===== config.mk =====
export PLATFORM = ihp-sg13g2
export DESIGN_NAME = maxnet_winner
export DESIGN_NICKNAME = d
export VERILOG_FILES = /design/src/rtl/maxnet_pkg.sv /design/src/rtl/maxnet_argmax.sv /design/src/rtl/maxnet_winner.sv
export SDC_FILE = /design/constraint.sdc
export NUM_CORES = 1
export LEC_CHECK = 0
export ABC_CLOCK_PERIOD_IN_PS = 10100
export BUFFER_PORTS_ARGS = -buffer_cell sg13g2_buf_4
export CAP_MARGIN = 20
export CORE_ASPECT_RATIO = 0.8
export CORE_MARGIN = 22
export CORE_UTILIZATION = 35
export CTS_CLUSTER_SIZE = 7
export DETAILED_ROUTE_END_ITERATION = 8
export PLACE_DENSITY = 0.59
export SYNTH_ARGS = -nofsm -noshare
export SYNTH_HDL_FRONTEND = slang
export SYNTH_SLANG_ARGS = --single-unit

===== constraint.sdc =====
create_clock -name clk -period 10.1 [get_ports clk]
set_clock_uncertainty 0.1 [all_clocks]
set_input_delay 1.01 -clock clk [delete_from_list [all_inputs] [get_ports clk]]
set_output_delay 1.01 -clock clk [all_outputs]
set_load 0.02 [all_outputs]

===== src/rtl/maxnet_pkg.sv =====
// Shared types and helpers for the MaxNet winner-take-all stage.
package maxnet_pkg;

  typedef enum logic [1:0] {IDLE, LOAD, ITER, DONE} state_t;

  // Accumulator width that holds the sum of m non-negative dw-bit values.
  function automatic int acc_w(input int dw, input int m);
    return dw + $clog2(m);
  endfunction

  // Clamp a signed value at zero (ReLU). Callers sign-extend into 64 bits and truncate back.
  function automatic logic signed [63:0] clamp0(input logic signed [63:0] v);
    return v[63] ? 64'sd0 : v;
  endfunction

endpackage


===== src/rtl/maxnet_argmax.sv =====
// Combinational argmax over M signed elements with lowest-index tie-break, plus positive count.
module maxnet_argmax #(
  parameter int M      = 9,
  parameter int DATA_W = 16,
  localparam int IDX_W = (M > 1) ? $clog2(M) : 1,
  localparam int PC_W  = $clog2(M + 1)
) (
  input  logic [M-1:0][DATA_W-1:0] x,
  output logic [IDX_W-1:0]         idx,
  output logic [DATA_W-1:0]        val,
  output logic [PC_W-1:0]          pos_cnt
);

  always_comb begin
    idx     = '0;
    val     = x[0];
    pos_cnt = '0;
    for (int i = 0; i < M; i++) begin
      // Strict compare keeps the earliest index on equal values.
      if ($signed(x[i]) > $signed(val)) begin
        val = x[i];
        idx = IDX_W'(i);
      end
      if ($signed(x[i]) > 0) pos_cnt = pos_cnt + PC_W'(1);
    end
  end

endmodule


===== src/rtl/maxnet_winner.sv =====
// MaxNet lateral inhibition over the convolution result map; reports the surviving element.
module maxnet_winner
  import maxnet_pkg::*;
#(
  parameter int N         = 5,
  parameter int K         = 3,
  parameter int DATA_W    = 16,
  parameter int EPS_SHIFT = 4,
  parameter int MAX_ITER  = 64,
  localparam int R        = N - K + 1,
  localparam int RC_W     = (R > 1) ? $clog2(R) : 1,
  localparam int IT_W     = $clog2(MAX_ITER + 1)
) (
  input  logic                             clk,
  input  logic                             rst_n,
  input  logic [R-1:0][R-1:0][DATA_W-1:0]  data,
  input  logic                             start,
  output logic                             busy,
  output logic                             done,
  output logic [RC_W-1:0]                  winner_row,
  output logic [RC_W-1:0]                  winner_col,
  output logic [DATA_W-1:0]                winner_val,
  output logic [IT_W-1:0]                  iterations,
  output logic                             tie
);

  localparam int M     = R * R;
  localparam int IDX_W = (M > 1) ? $clog2(M) : 1;
  localparam int PC_W  = $clog2(M + 1);
  localparam int ACC_W = acc_w(DATA_W, M);

  // Inhibition must stay below 1/(M-1) or a single step can wipe out every element.
  if ((1 << EPS_SHIFT) <= M - 1) begin : g_eps_check
    $error("maxnet_winner: 2^EPS_SHIFT must exceed M-1");
  end

  state_t                  state_q, state_d;
  logic [M-1:0][DATA_W-1:0] x_q, x_d, x_ld, x_nxt;
  logic [IT_W-1:0]         iter_q, iter_d;
  logic [RC_W-1:0]         row_q, row_d, col_q, col_d;
  logic [DATA_W-1:0]       val_q, val_d;
  logic [IT_W-1:0]         its_q, its_d;
  logic                    tie_q, tie_d;

  logic [IDX_W-1:0]        am_idx;
  logic [DATA_W-1:0]       am_val;
  logic [PC_W-1:0]         am_pos;
  logic [IDX_W-1:0]        am_row, am_col;
  logic [ACC_W-1:0]        sum;

  maxnet_argmax #(.M(M), .DATA_W(DATA_W)) u_argmax (
    .x       (x_q),
    .idx     (am_idx),
    .val     (am_val),
    .pos_cnt (am_pos)
  );

  assign am_row = IDX_W'(am_idx / IDX_W'(R));
  assign am_col = IDX_W'(am_idx % IDX_W'(R));

  for (genvar r = 0; r < R; r++) begin : g_row
    for (genvar c = 0; c < R; c++) begin : g_col
      assign x_ld[r*R+c] = DATA_W'(clamp0(64'($signed(data[r][c]))));
    end
  end

  always_comb begin
    sum = '0;
    for (int i = 0; i < M; i++) sum = sum + ACC_W'(x_q[i]);
  end

  // x[] is never negative, so S - x[i] cannot underflow; only the subtraction needs the sign bit.
  for (genvar i = 0; i < M; i++) begin : g_lane
    logic [ACC_W-1:0]   xi, oth;
    logic signed [ACC_W:0] upd;
    assign xi       = ACC_W'(x_q[i]);
    assign oth      = (sum - xi) >> EPS_SHIFT;
    assign upd      = $signed({1'b0, xi}) - $signed({1'b0, oth});
    assign x_nxt[i] = DATA_W'(clamp0(64'(upd)));
  end

  always_comb begin
    state_d = state_q;
    x_d     = x_q;
    iter_d  = iter_q;
    row_d   = row_q;
    col_d   = col_q;
    val_d   = val_q;
    its_d   = its_q;
    tie_d   = tie_q;
    case (state_q)
      IDLE: if (start) state_d = LOAD;
      LOAD: begin
        x_d     = x_ld;
        iter_d  = '0;
        state_d = ITER;
      end
      ITER: begin
        if (am_pos <= PC_W'(1) || iter_q == IT_W'(MAX_ITER)) begin
          row_d   = am_row[RC_W-1:0];
          col_d   = am_col[RC_W-1:0];
          val_d   = am_val;
          its_d   = iter_q;
          tie_d   = (am_pos != PC_W'(1));
          state_d = DONE;
        end else begin
          x_d    = x_nxt;
          iter_d = iter_q + IT_W'(1);
        end
      end
      DONE: if (!start) state_d = IDLE;
      default: state_d = IDLE;
    endcase
  end

  always_ff @(posedge clk or negedge rst_n) begin
    if (!rst_n) begin
      state_q <= IDLE;
      x_q     <= '0;
      iter_q  <= '0;
      row_q   <= '0;
      col_q   <= '0;
      val_q   <= '0;
      its_q   <= '0;
      tie_q   <= 1'b0;
    end else begin
      state_q <= state_d;
      x_q     <= x_d;
      iter_q  <= iter_d;
      row_q   <= row_d;
      col_q   <= col_d;
      val_q   <= val_d;
      its_q   <= its_d;
      tie_q   <= tie_d;
    end
  end

  assign busy       = (state_q == LOAD) || (state_q == ITER);
  assign done       = (state_q == DONE);
  assign winner_row = row_q;
  assign winner_col = col_q;
  assign winner_val = val_q;
  assign iterations = its_q;
  assign tie        = tie_q;

endmodule

==> metrics.yaml, run 1 <==
slew_viol_final: 0
worstSetupPathType: "reg2reg"
clock-root-buffer: "buf_16"
cpPeakStageDelay_ps: 310
critPathCaptureType: "register"
grt_max_degree: 17
final_cells: 4914
status: "finished, violations left"
avgSynthCellArea_um2: 11.4
required_ps: 10170
cp-start-kind: "register"
taps: 0
insertedDiodeCount: 0
layout_common_cells: "o21ai_1, xnor2_1, nor2_1"
multi_input_area_mm2: 0.0401
cts_buffer_depth: 3
first_pass_iters: 5
period_share: 0.936
regArea_mm2: 0.00887
highest_layer: "Metal5"
wire_per_inst_um: 35.2
metal2_length_um: 73200
synth.area.top_cells: "dfrbpq_1, xnor2_1, o21ai_1"
synthCells: 4821
fin_crit_ps: 9460
antenna_found_initial: 0
drive_above_1_share: 0.0545
violations: "max-fanout violations"
yosys_warnings: 1
clock_latency_ps: 380
io_pins: 177
reg2reg_from: "g_lane[0].xi[5]"
via_per_inst: 7.12
place_ws_ps: 63.2
grtUsageTotal: 0.112
cp_max_fo: 8
maxCapViolations: 0
core-area_mm2: 0.156
route.detailed.drc: 0
die_area_mm2: 0.194
slowest_stage: "or4_1"
final-setup-viol-count: 0
final_nets: 5052
drt_wl_total_um: 173000
finish.utilization: 0.372
die_w_um: 487
ys_types: 38
fmax_ghz: 0.106
rows: 93
layout_commonest_cell: "o21ai_1"
drtIter0Drc: 2422
crit_top_cell: "buf_2"
grt_pass1_wl_um: 250000
hp-class: "reg2reg"
r2r_setup_slack_ps: 640
synth_area_mm2: 0.0550
ys_seq_elements: 181
slew_headroom: 0.708
hold_violations: 0
drtAntennaViolNets: 0
area_growth_pct: 5.40
die_h_um: 399
wl_metal3_um: 88300
initial_core_util: 0.353
yosysTopAreaCell: "dfrbpq_1"
startpoint: "g_lane[0].xi[5]"
yosys.area.top_type_share: 0.161
tightestPinTransition_ps: 732
drv_fanout: 1
setup_ws_ps: 644
syn_nets: 4968
hpwlAfterDp_um: 144000
first_global_vias: 33400
vias: 35000
cts_tree: "built"
ys_seq_area_frac: 0.161
hold_path_startpoint: "iterations[6]"
cts.sinks: 181
holdWs_ps: 185
critPathArrivalTime_ps: 9530
cts_hold_buf: 0
numPortBuffers: 176
htree_levels: 5
finalWeightedCongestion: 0.563
dp_cells: 4825
fillerInstances: 10400
wl_metal4_um: 9940
cts_buffers: 49
clk_pin_slew_ps: 20
grt_overflow: 0
per-stage QoR:
stage / TNS (ps) / instance area (um^2)
CTS: 0 / 57700
detailed placement: 0 / 55500
global route: -472 / 58000
global placement: 0 / 55500
finish: 0 / 58000
floorplan: 0 / 55000
state kept, by name, summed over array words and instances, names as in the netlist:
name	count
g_lane.xi	144
winner_val	16
iter_q	7
iterations	7
state_q	2
winner_col	2
winner_row	2
tie	1
routing by layer:
| metal | vias to the layer above | global-route usage |
|---|---|---|
| Metal1 | 16800 | - |
| Metal2 | 16700 | 0.234 |
| Metal3 | 1432 | 0.209 |
| Metal4 | 93 | 0.00327 |
| Metal5 | - | 0.00218 |
worst max-delay path: cells and delay by family (launching register included):
kind            cells  cell delay, ps
flops               1             210
buf+inv            15            2360
simple gates       16            2640
xor+xnor            2             270
compound gates     16            2640
mux                 5             990
path summary, 6_finish.rpt:
path                            depth (start not counted)               end
worst max-delay path                                   54    winner_val[10]
worst min-delay path                                    2     iterations[6]
worst max register to register                         54    winner_val[10]
worst min register to register                          2     iterations[6]
max in group asynchronous                               8   g_lane[7].xi[7]
min in group asynchronous                               1  g_lane[1].xi[13]
cell type report:
cell class	count	area share
flip-flops and latches	181	0.153
inverters	203	0.0191
multi-input cells	3868	0.691
clock buffers	49	0.0383
clock inverters	11	0.00103
repair buffers	602	0.0979
cells by family after synthesis:
family / share of synthesized area
DFF: 0.161
AOI/OAI and AO/OA: 0.275
buffers and inverters: 0.111
muxes: 0.0386
and+or+nand+nor: 0.259
xor gates and xnor gates: 0.155
cells in the mapped netlist:
library cell	instances
a22oi_1	217
a221oi_1	58
a21oi_1	418
mux2_1	115
nand2b_1	77
inv_1	201
nor3_1	113
or4_1	8
nor3_2	2
buf_4	41
a21oi_2	2
and4_1	17
or2_1	65
mux2_2	2
xor2_1	67
dfrbpq_1	181
nand2_1	326
xnor2_1	519
or3_1	22
a21o_1	178
nand3b_1	10
nor2_2	2
o21ai_1	644
and2_2	1
inv_2	2
nor2_1	446
buf_1	419
buf_16	1
nor2b_1	146
and3_1	35
nand3_1	165
buf_8	25
and2_1	76
nor4_2	7
nor4_1	53
buf_2	83
nand2_2	1
nand4_1	76
timing repair:
item | in CTS | in global routing
setup buffers | 0 | 29
endpoints found under the setup margin | 0 | 19
resized for setup | 0 | 17
Power of run 1 is not shown: default switching activity piles up to over one toggle a cycle in this logic, so the estimate is an artifact.
==> run 2, diff against run 1 <==
BUFFER_PORTS_ARGS = -buffer_cell sg13g2_buf_2   (was -buffer_cell sg13g2_buf_4)
PLACE_DENSITY = not set   (was 0.59)
PLACE_DENSITY_LB_ADDON = 0.05   (was not set)
==> metrics.yaml, run 2 (synthesized netlist as in run 1, its figures left out) <==
clk_pin_slew_ps: 20  # about the same
drive_above_1_share: 0.0557  # +0.00120
numPortBuffers: 176  # unchanged
worstHoldEndpoint: "iterations[2]"
hpwlAfterDp_um: 158000  # +9.8%
slew_headroom: 0.703  # -0.00537
critPathArrivalTime_ps: 9530  # about the same
required_ps: 10190  # +20 ps
cts_tree: "built"
route.detailed.drc: 0  # unchanged
reg2reg_depth: 50  # -7.4%
layout_commonest_cell: "o21ai_1"
critPathCaptureType: "register"
clock_latency_ps: 330  # -50 ps
cts.sinks: 181  # unchanged
grt_pass1_wl_um: 268000  # +7.3%
setup_ws_ps: 659  # +15.9 ps
cp-start-kind: "register"
final-setup-viol-count: 0  # unchanged
largest_reg_flops: 144  # unchanged
crit_top_cell: "a221oi_1"
period_share: 0.935  # -0.00158
cts_buffer_depth: 3  # unchanged
worstSetupPathType: "reg2reg"
hold_path_startpoint: "iterations[2]"
clock-root-buffer: "buf_16"
taps: 0  # unchanged
status: "finished, violations left"
drt_wl_total_um: 189000  # +9.4%
htree_levels: 5  # unchanged
drtAntennaViolNets: 0  # unchanged
r2r_setup_slack_ps: 660  # +20 ps
fin_crit_ps: 9440  # -15.9 ps
place_ws_ps: 106  # +42.7 ps
die_area_mm2: 0.194  # unchanged
rows: 93  # unchanged
wire_per_inst_um: 38.5  # +9.3%
via_per_inst: 6.88  # -3.4%
wl_metal4_um: 4880  # -51%
cpPeakStageDelay_ps: 340  # +30 ps
die_w_um: 487  # unchanged
cp_max_fo: 8  # unchanged
drv_fanout: 1  # unchanged
fmax_ghz: 0.106  # +0.17%
first_global_vias: 33800  # +1.1%
final_nets: 5054  # +0.040%
antenna_found_initial: 0  # unchanged
initial_core_util: 0.353  # unchanged
finish.utilization: 0.366  # -0.00596
core-area_mm2: 0.156  # unchanged
grtUsageTotal: 0.123  # +0.0113
cts_buffers: 49  # unchanged
metal2_length_um: 80600  # +10%
tightestPinTransition_ps: 745  # +13.5 ps
timing.rr.end: "winner_val[5]"
first_pass_iters: 5  # unchanged
maxCapViolations: 0  # unchanged
violations: "max-fanout violations"
drtIter0Drc: 1720  # -29%
io_pins: 177  # unchanged
whs_path_depth: 2  # unchanged
insertedDiodeCount: 0  # unchanged
regArea_mm2: 0.00887  # about the same
slowest_stage: "nor4_2"
wl_metal3_um: 103000  # +17%
multi_input_area_mm2: 0.0401  # about the same
vias: 33800  # -3.4%
area_growth_pct: 3.71
hold_violations: 0  # unchanged
grt_overflow: 0  # unchanged
layout_common_cells: "o21ai_1, xnor2_1, nor2_1"
grt_max_degree: 17  # unchanged
slew_viol_final: 0  # unchanged
hp-class: "reg2reg"
finalWeightedCongestion: 0.534  # -5.2%
reg2reg_from: "g_lane[0].xi[4]"
fillerInstances: 10700  # +2.9%
die_h_um: 399  # unchanged
[run 2: worst max path at each step]
| stage | start | to | slack (ps) | depth (start not counted) |
|---|---|---|---|---|
| after detailed placement | g_lane[1].xi[14] | winner_val[5] | 110 | 49 |
| after global placement | g_lane[1].xi[14] | winner_val[2] | 420 | 50 |
| after CTS | g_lane[1].xi[14] | winner_val[5] | 40 | 49 |
| final | g_lane[0].xi[4] | winner_val[5] | 660 | 50 |
| after floorplan | g_lane[0].xi[4] | winner_row[0] | 2530 | 59 |
| after global routing | g_lane[1].xi[14] | winner_row[0] | -30 | 54 |
[run 2: critical path, delay by kind of cell (launching register included)]
kind / cells / cell delay [ps]
compound gates: 17 / 2890
xor+xnor: 2 / 250
flops: 1 / 290
buf+inv: 11 / 1700
simple gates: 15 / 2940
mux: 5 / 1150
[run 2: what timing repair did]
action | CTS | global route
resized for setup | 0 | 12
setup buffers | 0 | 30
hold buffers | 0 | 0
endpoints found under the setup margin | 0 | 19
[run 2: area by class of cell]
class	instances	share of cell area
Inverter	203	0.0194
Multi-Input combinational cell	3868	0.702
Clock inverter	11	0.00105
Sequential cell	181	0.155
Clock buffer	49	0.0389
Timing Repair Buffer	604	0.0834
[run 2: metrics by stage]
stage	cells	hold slack, ps	area (um^2)	TNS (ps)
CTS	4886	185	56800	0
global placement	4826	176	54500	0
floorplan	4821	204	55000	0
detailed placement	4826	178	54500	0
global route	4916	206	57100	-37.7
finish	4916	179	57100	0
[run 2: routing by layer]
layer	part of all wire	up-vias	GRT usage
Metal1	-	16800	-
Metal2	0.43	16200	0.241
Metal3	0.55	816	0.248
Metal4	0.026	39	0.00137
Metal5	0.0025	-	0.000592
Power of run 2 is left out for the same reason.
==> run 3, diff against run 2 <==
CORE_UTILIZATION = 45   (was 35)
==> metrics.yaml, run 3 (synthesized netlist as in run 1, its figures left out) <==
finalWeightedCongestion: 0.545  # +2.1%
cp_top_family: "simple AND/OR/NAND/NOR gates"
rows: 82  # -12%
initial_core_util: 0.454  # +0.101
grtUsageTotal: 0.141  # +0.0174
violations: "max-fanout violations"
finish.utilization: 0.471  # +0.104
status: "finished, violations left"
slew_viol_final: 0  # unchanged
critPathCaptureType: "register"
cts_buffer_depth: 3  # unchanged
htree_levels: 5  # unchanged
cpPeakStageDelay_ps: 320  # -20 ps
final-setup-viol-count: 0  # unchanged
area_growth_pct: 3.57
grt_max_degree: 17  # unchanged
clock-root-buffer: "buf_16"
die_h_um: 357  # -11%
hold_violations: 0  # unchanged
worstSetupPathType: "reg2reg"
drv_fanout: 1  # unchanged
dp_cells: 4832  # +0.12%
numPortBuffers: 176  # unchanged
rsz0062_at_grt: "false"
vias: 33900  # +0.30%
maxCapViolations: 0  # unchanged
slew_headroom: 0.723  # +0.0206
insertedDiodeCount: 0  # unchanged
first_global_vias: 33200  # -1.6%
slowest_stage: "or4_1"
drtAntennaViolNets: 0  # unchanged
clk_pin_slew_ps: 20  # about the same
die_area_mm2: 0.155  # -20%
fmax_ghz: 0.104  # -1.7%
regArea_mm2: 0.00887  # about the same
cp_max_fo: 8  # unchanged
crit_top_cell: "buf_1"
cts_buffers: 49  # unchanged
tightestPinTransition_ps: 693  # -51.7 ps
core-area_mm2: 0.121  # -22%
period_share: 0.951  # +0.0163
taps: 0  # unchanged
wl_metal4_um: 7140  # +46%
critPathArrivalTime_ps: 9690  # +160 ps
clock_latency_ps: 340  # about the same
cts_tree: "built"
required_ps: 10180  # about the same
wire_per_inst_um: 35.3  # -8.3%
drt_wl_total_um: 173000  # -8.4%
hp-class: "reg2reg"
wl_metal3_um: 94100  # -8.8%
final_area_mm2: 0.0570  # -0.13%
largest_reg_flops: 144  # unchanged
grt_pass1_wl_um: 249000  # -7.1%
via_per_inst: 6.91  # +0.45%
final_nets: 5047  # -0.14%
drive_above_1_share: 0.0534  # -0.00237
first_pass_iters: 5  # unchanged
io_pins: 177  # unchanged
die_w_um: 435  # -11%
route.detailed.drc: 0  # unchanged
multi_input_area_mm2: 0.0401  # about the same
dpl_cell_area_mm2: 0.0546  # about the same
grt_overflow: 0  # unchanged
hpwlAfterDp_um: 144000  # -8.6%
cp-start-kind: "register"
antenna_found_initial: 0  # unchanged
layout_common_cells: "o21ai_1, xnor2_1, nor2_1"
final_cells: 4909  # -0.14%
fin_crit_ps: 9600  # +164 ps
cts.sinks: 181  # unchanged
metal2_length_um: 71100  # -12%
drtIter0Drc: 2057  # +20%
cts_hold_buf: 0  # unchanged
crit_buf_inv: 15  # +4
fillerInstances: 7735  # -28%
layout_commonest_cell: "o21ai_1"
==> run 3: cell types whose count changed in the layout (fill, tap and decap cells not counted), sizes merged <==
cell	previous run	this run
buf	653	646
==> run 3: layout make-up <==
class	instances	area share
Sequential cell	181	0.156
Inverter	203	0.0194
Clock buffer	49	0.0390
Clock inverter	11	0.00105
Multi-Input combinational cell	3868	0.703
Timing Repair Buffer	597	0.0823
==> run 3: worst paths after layout <==
check	startpoint	slack, ps	end	cells past startpoint
worst max-delay path	g_lane[1].xi[4]	500	winner_val[11]	54
worst min-delay path	winner_val[6]	180	winner_val[6]	2
worst max register to register	g_lane[1].xi[4]	500	winner_val[11]	54
worst min register to register	winner_val[6]	180	winner_val[6]	2
max in group asynchronous	rst_n	7420	g_lane[5].xi[3]	7
min in group asynchronous	rst_n	780	g_lane[0].xi[12]	1
==> run 3: worst reg2reg max path, delay by kind of cell, from the launching register on <==
family	cells	stage delay, ps
xor gates and xnor gates	1	170
and+or+nand+nor	17	2890
muxes	4	820
buffers and inverters	15	2590
AOI/OAI and AO/OA	17	2590
DFF	1	310
==> run 3: through the flow <==
step | TNS, ps | setup WS, ps | hold slack [ps]
detailed placement | -291 | -41.0 | 178
global placement | 0 | 375 | 175
finish | 0 | 495 | 178
floorplan | 0 | 2530 | 204
global route | 0 | 13.7 | 205
CTS | 0 | 163 | 184
==> run 3: routing by layer <==
layer,track usage,share of wire
Metal5,0.00146,0.0052
Metal3,0.281,0.54
Metal2,0.273,0.41
Metal4,0.00400,0.041
==> run 3: repair_timing <==
action	in CTS	in global routing
gates resized for setup	0	9
setup buffers	4	13
endpoints found under the setup margin	19	19
pin swaps	1	12
Power of run 3 is left out for the same reason.
